### src/rtl/ice40_gpio_sequencer.sv
// rtl/ice40_gpio_sequencer.sv - pattern sequencer driving an ice40_gpiobank OV register
// Slave register window holds pattern table and timing; master port replays patterns at DIV+2 cadence.
module ice40_gpio_sequencer #(
  parameter logic [31:0] ADDR      = 32'ha100,
  parameter logic [31:0] GPIO_ADDR = 32'ha000,
  parameter int          N_IO      = 4,
  parameter int          DEPTH     = 8,
  parameter int          DIV_W     = 16
) (
  input  logic        clk,
  input  logic        rst_n,
  input  logic [31:0] addr,
  input  logic [31:0] wdata,
  input  logic [3:0]  wmask,
  input  logic        wen,
  input  logic        ren,
  output logic [31:0] rdata,
  output logic        ready,
  output logic        active,
  output logic [31:0] m_addr,
  output logic [31:0] m_wdata,
  output logic [3:0]  m_wmask,
  output logic        m_wen,
  output logic        m_ren,
  input  logic        m_ready
);

  localparam int IW = (DEPTH > 1) ? $clog2(DEPTH) : 1;

  typedef enum logic [1:0] {S_IDLE, S_WRITE, S_WAIT} state_t;

  state_t          state, state_d;
  logic            run, loop;
  logic [DIV_W-1:0] div_q, cnt, cnt_d;
  logic [4:0]      len_q;
  logic [N_IO-1:0] pat [DEPTH];
  logic [IW-1:0]   idx, idx_d;
  logic [N_IO-1:0] wdata_q;
  logic            run_hw_clr;

  logic [29:0]     word_off;
  logic [IW-1:0]   pat_sel;
  logic [31:0]     bmask;
  logic            bus_we, we_ctrl, we_div, we_len, we_pat;
  logic [4:0]      eff_len;
  logic            last_step;
  logic            sig_unused;

  // Word offset wraps huge for addresses below ADDR, so one compare covers both bounds.
  assign word_off = addr[31:2] - ADDR[31:2];
  assign active   = word_off < 30'(DEPTH + 4);
  assign pat_sel  = IW'(word_off - 30'd4);
  assign bmask    = {{8{wmask[3]}}, {8{wmask[2]}}, {8{wmask[1]}}, {8{wmask[0]}}};

  assign bus_we  = wen && active;
  assign we_ctrl = bus_we && (word_off == 30'd0);
  assign we_div  = bus_we && (word_off == 30'd1);
  assign we_len  = bus_we && (word_off == 30'd2);
  assign we_pat  = bus_we && (word_off >= 30'd4);

  assign ready      = 1'b1;
  assign m_ren      = 1'b0;
  assign m_addr     = GPIO_ADDR + 32'd4;
  assign m_wen      = (state == S_WRITE);
  assign m_wmask    = {4{m_wen}};
  assign m_wdata    = 32'(wdata_q);
  assign sig_unused = &{1'b0, ren, addr[1:0], wdata, bmask};

  always_comb begin
    rdata = '0;
    if (active) begin
      case (word_off)
        30'd0:   rdata = {30'd0, loop, run};
        30'd1:   rdata = 32'(div_q);
        30'd2:   rdata = {27'd0, len_q};
        30'd3:   rdata = {20'd0, 4'(idx), 7'd0, (state != S_IDLE)};
        default: rdata = 32'(pat[pat_sel]);
      endcase
    end
  end

  always_comb begin
    eff_len = len_q;
    if (len_q == 5'd0)
      eff_len = 5'd1;
    else if (len_q > 5'(DEPTH))
      eff_len = 5'(DEPTH);
  end

  assign last_step = (5'(idx) == eff_len - 5'd1);

  always_comb begin
    state_d    = state;
    idx_d      = idx;
    cnt_d      = cnt;
    run_hw_clr = 1'b0;
    case (state)
      S_IDLE: begin
        if (run) begin
          idx_d   = '0;
          state_d = S_WRITE;
        end
      end
      S_WRITE: begin
        // A transfer in flight always completes; RUN is only consulted once it is accepted.
        if (m_ready) begin
          if (!run) begin
            state_d = S_IDLE;
          end else begin
            cnt_d   = div_q;
            state_d = S_WAIT;
          end
        end
      end
      S_WAIT: begin
        if (!run) begin
          state_d = S_IDLE;
        end else if (cnt != '0) begin
          cnt_d = cnt - 1'b1;
        end else if (last_step) begin
          if (loop) begin
            idx_d   = '0;
            state_d = S_WRITE;
          end else begin
            run_hw_clr = 1'b1;
            state_d    = S_IDLE;
          end
        end else begin
          idx_d   = idx + 1'b1;
          state_d = S_WRITE;
        end
      end
      default: state_d = S_IDLE;
    endcase
  end

  always_ff @(posedge clk or negedge rst_n) begin
    if (!rst_n) begin
      state   <= S_IDLE;
      idx     <= '0;
      cnt     <= '0;
      wdata_q <= '0;
    end else begin
      state <= state_d;
      idx   <= idx_d;
      cnt   <= cnt_d;
      // Pattern is captured on entry to WRITE so later PAT writes cannot disturb a held transfer.
      if (state_d == S_WRITE && state != S_WRITE)
        wdata_q <= pat[idx_d];
    end
  end

  always_ff @(posedge clk or negedge rst_n) begin
    if (!rst_n) begin
      run   <= 1'b0;
      loop  <= 1'b0;
      div_q <= '0;
      len_q <= 5'd1;
      for (int k = 0; k < DEPTH; k++)
        pat[k] <= '0;
    end else begin
      if (we_ctrl && wmask[0]) begin
        run  <= wdata[0];
        loop <= wdata[1];
      end else if (run_hw_clr) begin
        run <= 1'b0;
      end
      if (we_div)
        div_q <= (div_q & ~bmask[DIV_W-1:0]) | (wdata[DIV_W-1:0] & bmask[DIV_W-1:0]);
      if (we_len && wmask[0])
        len_q <= wdata[4:0];
      if (we_pat)
        pat[pat_sel] <= (pat[pat_sel] & ~bmask[N_IO-1:0]) | (wdata[N_IO-1:0] & bmask[N_IO-1:0]);
    end
  end

endmodule

### config.mk
export PLATFORM = asap7
export DESIGN_NAME = ice40_gpio_sequencer
export DESIGN_NICKNAME = d
export VERILOG_FILES = /design/src/rtl/ice40_gpio_sequencer.sv
export SDC_FILE = /design/constraint.sdc
export NUM_CORES = 1
export LEC_CHECK = 0
export BUFFER_PORTS_ARGS = -buffer_cell BUFx2_ASAP7_75t_R
export CAP_MARGIN = 10
export CORE_ASPECT_RATIO = 0.8
export CORE_MARGIN = 1
export CORE_UTILIZATION = 55
export CORNER = BC
export CTS_CLUSTER_SIZE = 40
export DETAILED_ROUTE_END_ITERATION = 16
export HOLD_SLACK_MARGIN = 12.0
export PLACE_DENSITY = 0.83
export SLEW_MARGIN = 20
export SYNTH_ARGS = -nofsm -noshare
export SYNTH_HDL_FRONTEND = slang
export SYNTH_SLANG_ARGS = --single-unit
export TNS_END_PERCENT = 1
### constraint.sdc
# times in ps, capacitances in fF
create_clock -name clk -period 319 [get_ports clk]
set_input_delay 63.8 -clock clk [delete_from_list [all_inputs] [get_ports clk]]
set_output_delay 63.8 -clock clk [all_outputs]
set_load 5 [all_outputs]
### asap7_excerpts/config.mk
# Excerpt of asap7/config.mk
# A value set with ?= is a default, which the design's own settings replace.
export DONT_USE_CELLS          = *x1p*_ASAP7* *xp*_ASAP7*
export DONT_USE_CELLS          += SDF* ICG*
export PLACE_DENSITY ?= 0.60
export MIN_ROUTING_LAYER       ?= M2
export MIN_CLK_ROUTING_LAYER   ?= M4
export MAX_ROUTING_LAYER       ?= M7
### asap7_excerpts/tech.lef
# Excerpt of asap7/lef/asap7_tech_1x_201209.lef
LAYER M2
  TYPE ROUTING ;
  DIRECTION HORIZONTAL ;
  WIDTH 0.018 ;
  PITCH 0.045 0.036 ;
END M2
LAYER M3
  TYPE ROUTING ;
  DIRECTION VERTICAL ;
  PITCH 0.036 ;
  WIDTH 0.018 ;
END M3
LAYER M4
  TYPE ROUTING ;
  DIRECTION HORIZONTAL ;
  PITCH 0.048 ;
  WIDTH 0.024 ;
END M4
LAYER M5
  TYPE ROUTING ;
  DIRECTION VERTICAL ;
  PITCH 0.048 ;
  WIDTH 0.024 ;
END M5
LAYER M6
  TYPE ROUTING ;
  DIRECTION HORIZONTAL ;
  PITCH 0.064 ;
  WIDTH 0.032 ;
END M6
LAYER M7
  TYPE ROUTING ;
  DIRECTION VERTICAL ;
  PITCH 0.064 ;
  WIDTH 0.032 ;
  TYPE ROUTING ;
  DIRECTION VERTICAL ;
END M7
# Excerpt of asap7/lef/asap7sc7p5t_28_R_1x_220121a.lef
SITE asap7sc7p5t
  CLASS CORE ;
  SIZE 0.054 BY 0.270 ;
END asap7sc7p5t
### asap7_excerpts/setRC.tcl
# Excerpt of asap7/setRC.tcl
# Resistance in kohm and capacitance in fF, per um of wire. Final timing uses extracted values instead.
set_layer_rc -layer M2 -resistance 4.62311E-02 -capacitance 1.84542E-01
set_layer_rc -layer M3 -resistance 3.63251E-02 -capacitance 1.53955E-01
set_layer_rc -layer M4 -resistance 2.03083E-02 -capacitance 1.89434E-01
set_layer_rc -layer M5 -resistance 1.93005E-02 -capacitance 1.71593E-01
set_layer_rc -layer M6 -resistance 1.18619E-02 -capacitance 1.76146E-01
set_layer_rc -layer M7 -resistance 1.25311E-02 -capacitance 1.47030E-01
set_wire_rc -signal -resistance 3.23151E-02 -capacitance 1.73323E-01
set_wire_rc -clock -resistance 5.13971E-02 -capacitance 1.44549E-01
### asap7_excerpts/cells.lib
/* Parts of the Liberty data used for synthesis and timing (excerpt, values as in the source).
   Cells: for some kinds of gate, the type with the most instances after synthesis (run 1). Some
   cells of the worst setup path after layout (run 1) are included. Some of that path's arcs have
   their delay table, in full. Of an arc's conditions, only those that set its delay on the path are
   kept. The other tables are samples, cut to their first index points. All files have the units and
   conditions of the first. Other cells, attributes and tables are omitted. */
/* asap7/lib/NLDM/asap7sc7p5t_INVBUF_RVT_FF_nldm_220122.lib.gz */
library (asap7sc7p5t_INVBUF_RVT_FF_nldm_211120) {
  delay_model : table_lookup;
  capacitive_load_unit (1,ff);
  leakage_power_unit : "1pW";
  time_unit : "1ps";
  voltage_unit : "1V";
  input_threshold_pct_fall : 50;
  input_threshold_pct_rise : 50;
  nom_temperature : 0;
  nom_voltage : 0.77;
  output_threshold_pct_fall : 50;
  output_threshold_pct_rise : 50;
  slew_lower_threshold_pct_fall : 10;
  slew_lower_threshold_pct_rise : 10;
  slew_upper_threshold_pct_fall : 90;
  slew_upper_threshold_pct_rise : 90;
  operating_conditions (PVT_0P77V_0C) {
    process : 1;
    temperature : 0;
    voltage : 0.77;
  }
  lu_table_template (delay_template_7x7_x1) {
    variable_1 : input_net_transition;
    variable_2 : total_output_net_capacitance;
  }
  cell (BUFx2_ASAP7_75t_R) {
    area : 0.0729;
    leakage_power () {
      value : 86.9786;
    }
    pin (Y) {
      direction : output;
      function : "A";
      max_capacitance : 92.16;
    }
    pin (A) {
      direction : input;
      capacitance : 0.577042;
    }
  }
  cell (BUFx6f_ASAP7_75t_R) {
    area : 0.1458;
    pin (Y) {
      direction : output;
      function : "A";
      max_capacitance : 184.32;
      timing () {
        related_pin : "A";
        timing_sense : positive_unate;
        timing_type : combinational;
        cell_fall (delay_template_7x7_x1) {
          index_1 ("5, 10, 20, 40, 80, 160, 320");
          index_2 ("2.88, 5.76, 11.52, 23.04, 46.08, 92.16, 184.32");
          values ( \
            "11.6621, 13.293, 16.0337, 20.8956, 30.1405, 48.369, 84.7359", \
            "13.3651, 14.9841, 17.745, 22.5971, 31.841, 50.0699, 86.4332", \
            "16.4406, 18.0847, 20.795, 25.6444, 34.9128, 53.1437, 89.5148", \
            "20.8547, 22.59, 25.426, 30.38, 39.6808, 57.9089, 94.2168", \
            "27.0463, 28.9333, 31.9833, 37.1106, 46.4456, 64.7215, 101.006", \
            "35.7222, 37.8226, 41.1084, 46.4533, 55.8543, 74.0139, 110.301", \
            "48.2373, 50.5824, 54.2681, 60.1279, 69.7688, 87.9994, 124.265" \
          );
        }
      }
    }
    pin (A) {
      direction : input;
      capacitance : 1.33316;
    }
  }
}
/* asap7/lib/NLDM/asap7sc7p5t_OA_RVT_FF_nldm_211120.lib.gz */
library (asap7sc7p5t_OA_RVT_FF_nldm_211120) {
  lu_table_template (delay_template_7x7_x1) {
    variable_1 : input_net_transition;
    variable_2 : total_output_net_capacitance;
  }
  cell (OA211x2_ASAP7_75t_R) {
    area : 0.11664;
    pin (Y) {
      direction : output;
      function : "(A1 * B * C) + (A2 * B * C)";
      max_capacitance : 92.16;
      timing () {
        related_pin : "B";
        timing_sense : positive_unate;
        timing_type : combinational;
        when : "(A1 * A2 * C)";
        cell_fall (delay_template_7x7_x1) {
          index_1 ("5, 10, 20, 40, 80, 160, 320");
          index_2 ("1.44, 2.88, 5.76, 11.52, 23.04, 46.08, 92.16");
          values ( \
            "25.5709, 28.4498, 33.0229, 40.6906, 54.6497, 81.6411, 135.344", \
            "27.1545, 30.0301, 34.6137, 42.2793, 56.2518, 83.2508, 136.919", \
            "30.2822, 33.1619, 37.7473, 45.4664, 59.4371, 86.4662, 140.152", \
            "37.2423, 40.0897, 44.6696, 52.339, 66.1468, 93.1346, 146.809", \
            "48.6831, 51.7503, 56.5542, 64.3494, 78.3568, 105.297, 158.872", \
            "65.2794, 68.6959, 73.9071, 82.1731, 96.3258, 123.216, 176.919", \
            "90.0987, 93.9446, 99.7867, 108.586, 123.282, 150.49, 204.032" \
          );
        }
      }
    }
    pin (A1) {
      direction : input;
      capacitance : 0.541166;
    }
    pin (A2) {
      direction : input;
      capacitance : 0.570419;
    }
    pin (B) {
      direction : input;
      capacitance : 0.437017;
    }
    pin (C) {
      direction : input;
      capacitance : 0.447261;
    }
  }
  cell (OA21x2_ASAP7_75t_R) {
    area : 0.10206;
    leakage_power () {
      value : 118.393;
    }
    pin (Y) {
      direction : output;
      function : "(A1 * B) + (A2 * B)";
      max_capacitance : 92.16;
    }
    pin (A1) {
      direction : input;
      capacitance : 0.618357;
    }
    pin (A2) {
      direction : input;
      capacitance : 0.64849;
    }
    pin (B) {
      direction : input;
      capacitance : 0.636321;
    }
  }
}
/* asap7/lib/NLDM/asap7sc7p5t_SIMPLE_RVT_FF_nldm_211120.lib.gz */
library (asap7sc7p5t_SIMPLE_RVT_FF_nldm_250407) {
  lu_table_template (delay_template_7x7) {
    variable_1 : input_net_transition;
    variable_2 : total_output_net_capacitance;
  }
  cell (AND3x4_ASAP7_75t_R) {
    area : 0.20412;
    pin (Y) {
      direction : output;
      function : "(A * B * C)";
      max_capacitance : 184.32;
      timing () {
        related_pin : "A";
        timing_sense : positive_unate;
        timing_type : combinational;
        cell_rise (delay_template_7x7) {
          index_1 ("5, 10, 20, 40, 80, 160, 320");
          index_2 ("2.88, 5.76, 11.52, 23.04, 46.08, 92.16, 184.32");
          values ( \
            "18.9065, 21.8589, 26.7602, 35.2438, 51.022, 81.8469, 143.226", \
            "20.2761, 23.2272, 28.1232, 36.6286, 52.4009, 83.2264, 144.614", \
            "23.0439, 25.983, 30.875, 39.3872, 55.1489, 85.9878, 147.382", \
            "27.0469, 30.0486, 35.0354, 43.6257, 59.4496, 90.2927, 151.679", \
            "32.3535, 35.3465, 40.248, 48.8998, 64.9084, 95.8745, 157.243", \
            "38.8593, 41.9975, 46.9756, 55.6228, 71.5328, 102.585, 164.145", \
            "46.1442, 49.6408, 55.0123, 63.7423, 79.6417, 110.528, 172.115" \
          );
        }
      }
    }
    pin (A) {
      direction : input;
      capacitance : 1.08526;
    }
    pin (B) {
      direction : input;
      capacitance : 1.04071;
    }
    pin (C) {
      direction : input;
      capacitance : 1.07619;
    }
  }
  cell (NAND2x1_ASAP7_75t_R) {
    area : 0.08748;
    cell_leakage_power : 73.0228;
    leakage_power () {
      value : 73.0228;
    }
    pin (Y) {
      direction : output;
      function : "(!A) + (!B)";
      max_capacitance : 46.08;
    }
    pin (A) {
      direction : input;
      capacitance : 1.07898;
    }
    pin (B) {
      direction : input;
      capacitance : 1.08055;
    }
  }
}
/* asap7/lib/NLDM/asap7sc7p5t_SEQ_RVT_FF_nldm_220123.lib */
library (asap7sc7p5t_SEQ_RVT_FF_nldm_220123) {
  power_lut_template (passive_power_template_7x1) {
    variable_1 : input_transition_time;
  }
  cell (DFFASRHQNx1_ASAP7_75t_R) {
    area : 0.37908;
    leakage_power () {
      value : 190.671;
    }
    pin (QN) {
      direction : output;
      function : "IQN";
      max_capacitance : 46.08;
    }
    pin (CLK) {
      direction : input;
      capacitance : 0.503152;
      internal_power () {
        when : "(!D * !RESETN * !SETN * !QN)";
        rise_power (passive_power_template_7x1) {
          index_1 ("5, 10, 20");
          values ( \
            "0.3345, 0.32966, 0.324972" \
          );
        }
      }
    }
    pin (D) {
      direction : input;
      capacitance : 0.623429;
    }
    pin (RESETN) {
      direction : input;
      capacitance : 0.802909;
    }
    pin (SETN) {
      direction : input;
      capacitance : 1.16446;
    }
    ff (IQN,IQNN) {
      clear : "!SETN";
      clocked_on : "CLK";
      next_state : "!D";
      preset : "!RESETN";
    }
  }
}
== Use of the excerpt's cells after synthesis (run 1) ==
Cells by type
  BUFx2: number 105, area of all instances 7.654 µm²
  NAND2x1: number 85, area of all instances 7.436 µm²
  DFFASRHQNx1: number 80, area of all instances 30.326 µm²
  OA21x2: number 77, area of all instances 7.859 µm²
  OA211x2: number 13, area of all instances 1.516 µm²
  BUFx6f: number 2, area of all instances 0.292 µm²
  other types (33): number 287, area of all instances 29.000 µm²
  all cells: number 649, area of all instances 84.083 µm²

== Slew, load and delay along the final worst setup path (run 1) ==
Extracted parasitics: loads include the wires, and delays are computed at the effective capacitance, not at the whole load.
Start of the path
  path kind: input -> output
  input arrival: 63.8 ps
Arcs
  BUFx2: arc A to Y, edges fall to fall, wire delay to the input 0.0 ps, input transition 0.1 ps, fanout 1, load capacitance 0.86 fF, arc delay 10.9 ps, output arrival 74.7 ps
  OR4x1: arc D to Y, edges fall to fall, wire delay to the input 0.1 ps, input transition 5.5 ps, fanout 1, load capacitance 0.96 fF, arc delay 26.5 ps, output arrival 101.3 ps
  OR4x1: arc D to Y, edges fall to fall, wire delay to the input 0.1 ps, input transition 11.1 ps, fanout 1, load capacitance 1.14 fF, arc delay 28.1 ps, output arrival 129.5 ps
  NOR2x1: arc B to Y, edges fall to rise, wire delay to the input 0.1 ps, input transition 12.1 ps, fanout 1, load capacitance 0.70 fF, arc delay 7.7 ps, output arrival 137.2 ps
  AND3x1: arc B to Y, edges rise to rise, wire delay to the input 0.1 ps, input transition 9.3 ps, fanout 2, load capacitance 2.03 fF, arc delay 22.0 ps, output arrival 159.2 ps
  AND3x4: arc A to Y, edges rise to rise, wire delay to the input 0.1 ps, input transition 16.9 ps, fanout 4, load capacitance 4.87 fF, arc delay 23.9 ps, output arrival 183.3 ps
  OA211x2: arc C to Y, edges rise to rise, wire delay to the input 0.7 ps, input transition 14.3 ps, fanout 1, load capacitance 0.79 fF, arc delay 20.2 ps, output arrival 204.3 ps
  INVx1: arc A to Y, edges rise to fall, wire delay to the input 0.1 ps, input transition 8.1 ps, fanout 1, load capacitance 0.48 fF, arc delay 4.8 ps, output arrival 209.1 ps
  OA211x2: arc B to Y, edges fall to fall, wire delay to the input 0.0 ps, input transition 4.9 ps, fanout 1, load capacitance 1.83 fF, arc delay 26.2 ps, output arrival 235.4 ps
  BUFx6f: arc A to Y, edges fall to fall, wire delay to the input 0.3 ps, input transition 12.3 ps, fanout 1, load capacitance 5.83 fF, arc delay 15.2 ps, output arrival 250.9 ps
At the end point
  arrival time: 252.1 ps
  required time: 255.2 ps
  slack: 3.1 ps

==> flow_summary.yaml, run 1 <==
clock_tree:
  cts_tree: "built"
  root_buffer: "BUFx4"
  clk_pin_slew_worst_paths_ps: 18
  cts_num_sinks: 80
  htree_num_levels: 3
  clk_latency_ps: 48
  cts_buffers: 9
  clk_path_buf_depth: 2
finish:
  multi_input_area_um2: 44.1
  most-common-layout-cells: "NAND2x1 (84), TIEHIx1 (84), DFFASRHQNx1 (80), OA21x2 (77), TIELOx1 (74)"
  diodes: 0
  layout-drive-gt1-share: 0.330
  nets: 878
  fillCellCount: 762
  regArea_um2: 30.3
  syn_to_final_growth_pct: 13.5
  fin_util: 0.642
  postLayoutCellArea_um2: 95.5
floorplanning:
  die_y_um: 13.1
  core_area_um2: 149
  die-area_um2: 207
  ios: 177
  fp-row-count: 40
  die_w_um: 15.8
  initial_core_util: 0.565
place:
  numPortBuffers: 77
  dp_hpwl_um: 1430
  globalplace.congestion: 0.589
  placed_area_um2: 92.7
pwr:
  sw_frac_of_total: 0.307
  ir_drop_v: 0.00290
  p_seq_frac: 0.439
  p_per_area_nw_per_um2: 7250
  switchingPower_mw: 0.212
  power_frac_comb: 0.163
  p_clk_frac: 0.398
  internal_power_mw: 0.480
  p_leak_nw: 58.1
timing:
  setup_violations: 0
  min_period_ps: 316
  drv_slew: 0
  slew_headroom: 0.671
  final.setup_skew_ps: 3.11
  final.period_utilization: 0.990
  max_freq_mhz: 3170
  finalHoldViolCount: 0
  worstMarginPinSlew_ps: 105
synth:
  yosysTopAreaCell: "DFFASRHQNx1"
  synth_cells: 649
  yosys-top-cells-area: "DFFASRHQNx1 (36%), OA21x2 (9.3%), BUFx2 (9.1%), NAND2x1 (8.8%), AO21x1 (4.2%)"
  synth_area_per_cell_um2: 0.130
  synth-main-ff-cell: "DFFASRHQNx1"
  synth_warnings: 1
  async_flop_share: 1.00
  yosysSeqAreaShare: 0.361
  synth.distinct_cells: 39
  syn_area_um2: 84.1
  synth_top_area_frac: 0.361
  yosys_register_bits: 80
worst_setup_path:
  end_kind: "primary output"
  regToRegSetupSlack_ps: 25
  slowest_stage: "OR4x1"
  start_kind: "input port"
  reg2reg_to: "wdata_q[2]"
  cp_cell_sequence: "BUFx2 > OR4x1 > OR4x1 > NOR2x1 > AND3x1 > AND3x4 > OA211x2 > INVx1 > OA211x2 > BUFx6f"
  crit_arrival_ps: 252
  rr_worst_depth: 10
  path_max_fanout: 4
  worstPathRequired_ps: 255
  path_class: "in2out"
  cp_slowest_stage_delay_ps: 28
  r2r-start: "cnt[11]"
grt:
  m4_usage: 0.0468
  grt_util_m3: 0.196
  grt_pass1_vias: 5849
  grt_use_total: 0.108
  grt_pass1_wl_um: 2870
  grt_max_degree: 30
  top_usage_layer: "M2"
  overflow: 0
  use_m2: 0.258
detailed_routing:
  routedWlPerCell_um: 2.04
  drt_pass1_iterations: 4
  vias_per_cell: 7.09
  drcViolationCount: 0
  drt_iter0_drc: 132
  postRouteWirelength_um: 1820
  ant_nets: 0
  num_vias: 6310
worst_hold_path:
  min_path_type: "in2async"
status:
  status: "complete, no violations"
flow_run:
  drv_cap: 0
-- synth_stat cells, types with 4 or more instances --
master         n
OR4x1          5
OR2x2          7
AND4x1        13
AO32x1         6
AO211x2        4
AO21x1        40
NAND2x1       85
OR3x1         12
AOI211x1       8
BUFx2        105
OA211x2       13
DFFASRHQNx1   80
AOI22x1        5
NOR2x1        23
OAI22x1       10
AND2x2        29
OA21x2        77
INVx1         35
AOI221x1       4
OA22x2         8
AND3x1        35
AOI21x1       13
OAI21x1        9
-- stage by stage --
step                setup slack, ps  instances  setup TNS (ps)  power (mW)  hold WS, ps
finish                         3.13        890               0       0.692         27.0
global route                 -0.432        890          -0.432       0.710         25.3
CTS                         -0.0455        889         -0.0455       0.692         27.4
detailed placement            -11.3        873            -122       0.424         39.6
global placement              -8.83        873           -91.4       0.423         38.3
floorplan                      6.93        805               0       0.413         37.1
-- worst max-delay path by stage --
| stage | from | end | slack (ps) | depth (start not counted) |
|---|---|---|---|---|
| 6_report | addr[31] | rdata[0] | 3 | 10 |
| 4_1_cts | addr[8] | rdata[9] | -0.05 | 10 |
| 2_1_floorplan | addr[31] | rdata[0] | 7 | 9 |
| 5_1_grt | addr[31] | rdata[3] | -0.4 | 11 |
| 3_5_place_dp | addr[8] | rdata[9] | -11 | 10 |
| 3_3_place_gp | addr[8] | rdata[10] | -9 | 10 |
-- worst max-delay path, delay by kind of cell --
kind / cells / cell delay [ps]
and+or+nand+nor: 5 / 108
buffers and inverters: 3 / 31
AOI/OAI and AO/OA: 2 / 46
-- registers in the layout (all words and copies together), names as in the netlist --
name     cells
div_q       16
len_q        5
idx          3
pat         32
wdata_q      4
cnt         16
run          1
state        2
loop         1
-- cells by family (layout without fill, tap and decap cells) --
kind of cell           count (synthesis)  after routing  synth area share
AND/OR/NAND/NOR                      216            216             0.235
AO/OA/AOI/OAI                        204            204             0.284
buffers and inverters                146            151             0.117
flip-flops                            80             80             0.361
other                                  2            158           0.00104
XOR/XNOR                               1              1           0.00191
-- per-layer routing --
layer | vias to the layer above | share of wire | wire, um
M6 | 0 | 0 | 0
M1 | 2332 | - | -
M4 | 69 | 0.17 | 311
M5 | 0 | 0.035 | 63
M2 | 3336 | 0.35 | 631
M3 | 573 | 0.45 | 812
M7 | - | 0 | 0
-- power groups by stage --
stage                     clock network (mW)  logic (mW)  registers [mW]
after floorplan                            0       0.100           0.313
after global placement                     0       0.110           0.313
after detailed placement                   0       0.111           0.313
after CTS                              0.277       0.111           0.304
after global routing                   0.288       0.118           0.304
final                                  0.275       0.113           0.304
-- area by class of cell --
class | instances | area share
Multi-Input combinational cell | 421 | 0.462
Inverter | 36 | 0.0170
Tap cell | 80 | 0.0244
Clock buffer | 15 | 0.0197
Timing Repair Buffer | 99 | 0.0863
Tie cell | 158 | 0.0724
Sequential cell | 80 | 0.318
Clock inverter | 1 | 0.000764
-- what timing repair did --
action / CTS / global route
hold buffers: 0 / 0
endpoints found under the setup margin: 14 / 7
endpoints found under the hold margin: 0 / 0
pin swaps: 1 / 4
setup buffers: 0 / 1
gates resized for setup: 8 / 18
No activity file was read; power rests on OpenSTA's default activity.
==> inputs of run 2 (changes only) <==
clock period = 340 ps   (was 319 ps; I/O delays follow)
==> run 2 against run 1 <==
- core utilization down 0.77 points
- cell count is 0.67% lower
- non-clock buffer count is 6 lower
- critical path type unchanged
==> flow_summary.yaml, run 2 (synthesized netlist as in run 1, its figures left out) <==
status:
  status: "complete, no violations"
place:
  dp_hpwl_um: 1440
  placed_area_um2: 92.1
  numPortBuffers: 77
  globalplace.congestion: 0.590
  place_ws_ps: 0.133
floorplanning:
  die-area_um2: 207
  die_w_um: 15.8
  initial_core_util: 0.565
  ios: 177
  core_area_um2: 149
  fp-row-count: 40
  die_y_um: 13.1
finish:
  syn_to_final_growth_pct: 12.2
  fillCellCount: 755
  final_common_cell: "TIEHIx1"
  nets: 872
  regMostFlops: "pat"
  regArea_um2: 30.3
  most-common-layout-cells: "TIEHIx1 (84), NAND2x1 (83), DFFASRHQNx1 (80), OA21x2 (77), BUFx2 (75)"
  layout-drive-gt1-share: 0.326
  multi_input_area_um2: 44.1
  diodes: 0
  fin_util: 0.634
  largest_reg_flops: 32
  top_regs: "pat (32), cnt (16), div_q (16)"
  postLayoutCellArea_um2: 94.3
timing:
  drv_slew: 0
  final.setup_skew_ps: 3.53
  min_period_ps: 332
  setup_violations: 0
  rsz0062_at_grt: "no"
  finalHoldViolCount: 0
  slew_headroom: 0.667
  final.period_utilization: 0.976
  worstMarginPinSlew_ps: 107
  fin_hold_ws_ps: 31.4
  worst_slack_ps: 8.17
  max_freq_mhz: 3010
worst_setup_path:
  path_delay_family: "simple AND/OR/NAND/NOR gates"
  startpoint: "addr[8]"
  regToRegSetupSlack_ps: 43
  reg2reg_to: "wdata_q[2]"
  r2r-start: "cnt[11]"
  path_max_fanout: 6
  worstPathRequired_ps: 272
  crit_arrival_ps: 264
  start_kind: "input port"
  cp_cell_sequence: "BUFx2 > OA31x2 > OA31x2 > OR3x1 > AND3x1 > AND3x4 > BUFx4f > AND2x2 > OA211x2 > BUFx3"
  rr_worst_depth: 10
  crit_top_cell: "OA31x2"
  path_class: "in2out"
  crit_buf_inv: 3
  slowest_stage: "OA31x2"
  cp_slowest_stage_delay_ps: 25
  end_kind: "primary output"
detailed_routing:
  dr_wl_m3_um: 816
  routed-wl-m4_um: 324
  wl_m2_um: 631
  routedWlPerCell_um: 2.07
  drt_pass1_iterations: 4
  num_vias: 6445
  drcViolationCount: 0
  ant_nets: 0
  postRouteWirelength_um: 1830
  drt_iter0_drc: 163
  vias_per_cell: 7.29
grt:
  grt_pass1_vias: 5948
  grt_max_degree: 30
  grt_pass1_wl_um: 2880
  overflow: 0
  grt_use_total: 0.109
pwr:
  fin_total_pwr_mw: 0.641
  p_per_area_nw_per_um2: 6800
  p_leak_nw: 56.4
  ir_drop_v: 0.00314
clock_tree:
  clk_path_buf_depth: 2
  root_buffer: "BUFx4"
  cts_setup_buffers: 0
  cts_buffers: 9
  clk_pin_slew_worst_paths_ps: 19
  cts_num_sinks: 80
  cts_tree: "built"
  clk_latency_ps: 49
  htree_num_levels: 3
worst_hold_path:
  min_path_type: "in2async"
flow_run:
  drv_cap: 0
[run 2: cell types whose count changed in the layout (fill, tap and decap cells not counted)]
cell     previous run  this run
AND2x2             28        29
AND2x4              1         0
BUFx2              71        75
BUFx3              20        17
BUFx4f              0         1
BUFx6f             10         1
BUFx8               2         1
INVx4               1         2
INVx5               0         1
NAND2x1            84        83
NAND2x2             2         3
[run 2: final cells by class]
type                    instances  area share
flip-flops and latches         80       0.322
well taps                      80      0.0247
tie cells                     158      0.0733
clock buffers                  13      0.0173
clock inverters                 3     0.00278
inverters                      36      0.0172
multi-input cells             421       0.467
repair buffers                 93      0.0758
[run 2: how the worst max path moves through the flow]
stage                 to  slack, ps  cells past startpoint
6_report       rdata[10]          8                     10
4_1_cts         rdata[5]       -0.1                     10
5_1_grt         rdata[0]          1                     10
3_3_place_gp    rdata[9]          3                     10
2_1_floorplan   rdata[0]         20                      9
3_5_place_dp    rdata[5]        0.1                     10
[run 2: repair_timing]
| item | in CTS | in global routing |
|---|---|---|
| pin swaps | 0 | 0 |
| hold buffers | 0 | 0 |
| resized for setup | 0 | 8 |
| endpoints found under the setup margin | 1 | 13 |
| cloned | 0 | 0 |
[run 2: power by group]
group          leakage [nW]  internal (mW)  switching [mW]  total (mW)
registers              10.1          0.285    0.0000000191       0.285
clock network          1.53          0.125           0.126       0.251
logic                  44.8         0.0257          0.0788       0.105
[run 2: metrics by stage]
stage | TNS (ps) | instances
after global placement | 0 | 868
final | 0 | 884
after CTS | -0.137 | 884
after detailed placement | 0 | 868
after global routing | 0 | 884
after floorplan | 0 | 805
[run 2: layer usage]
layer	part of all wire	vias up	GRT usage
M7	0	-	0
M6	0.0011	0	0
M5	0.032	2	0.0260
M4	0.18	72	0.0584
M3	0.44	608	0.200
M2	0.34	3443	0.255
M1	-	2320	-
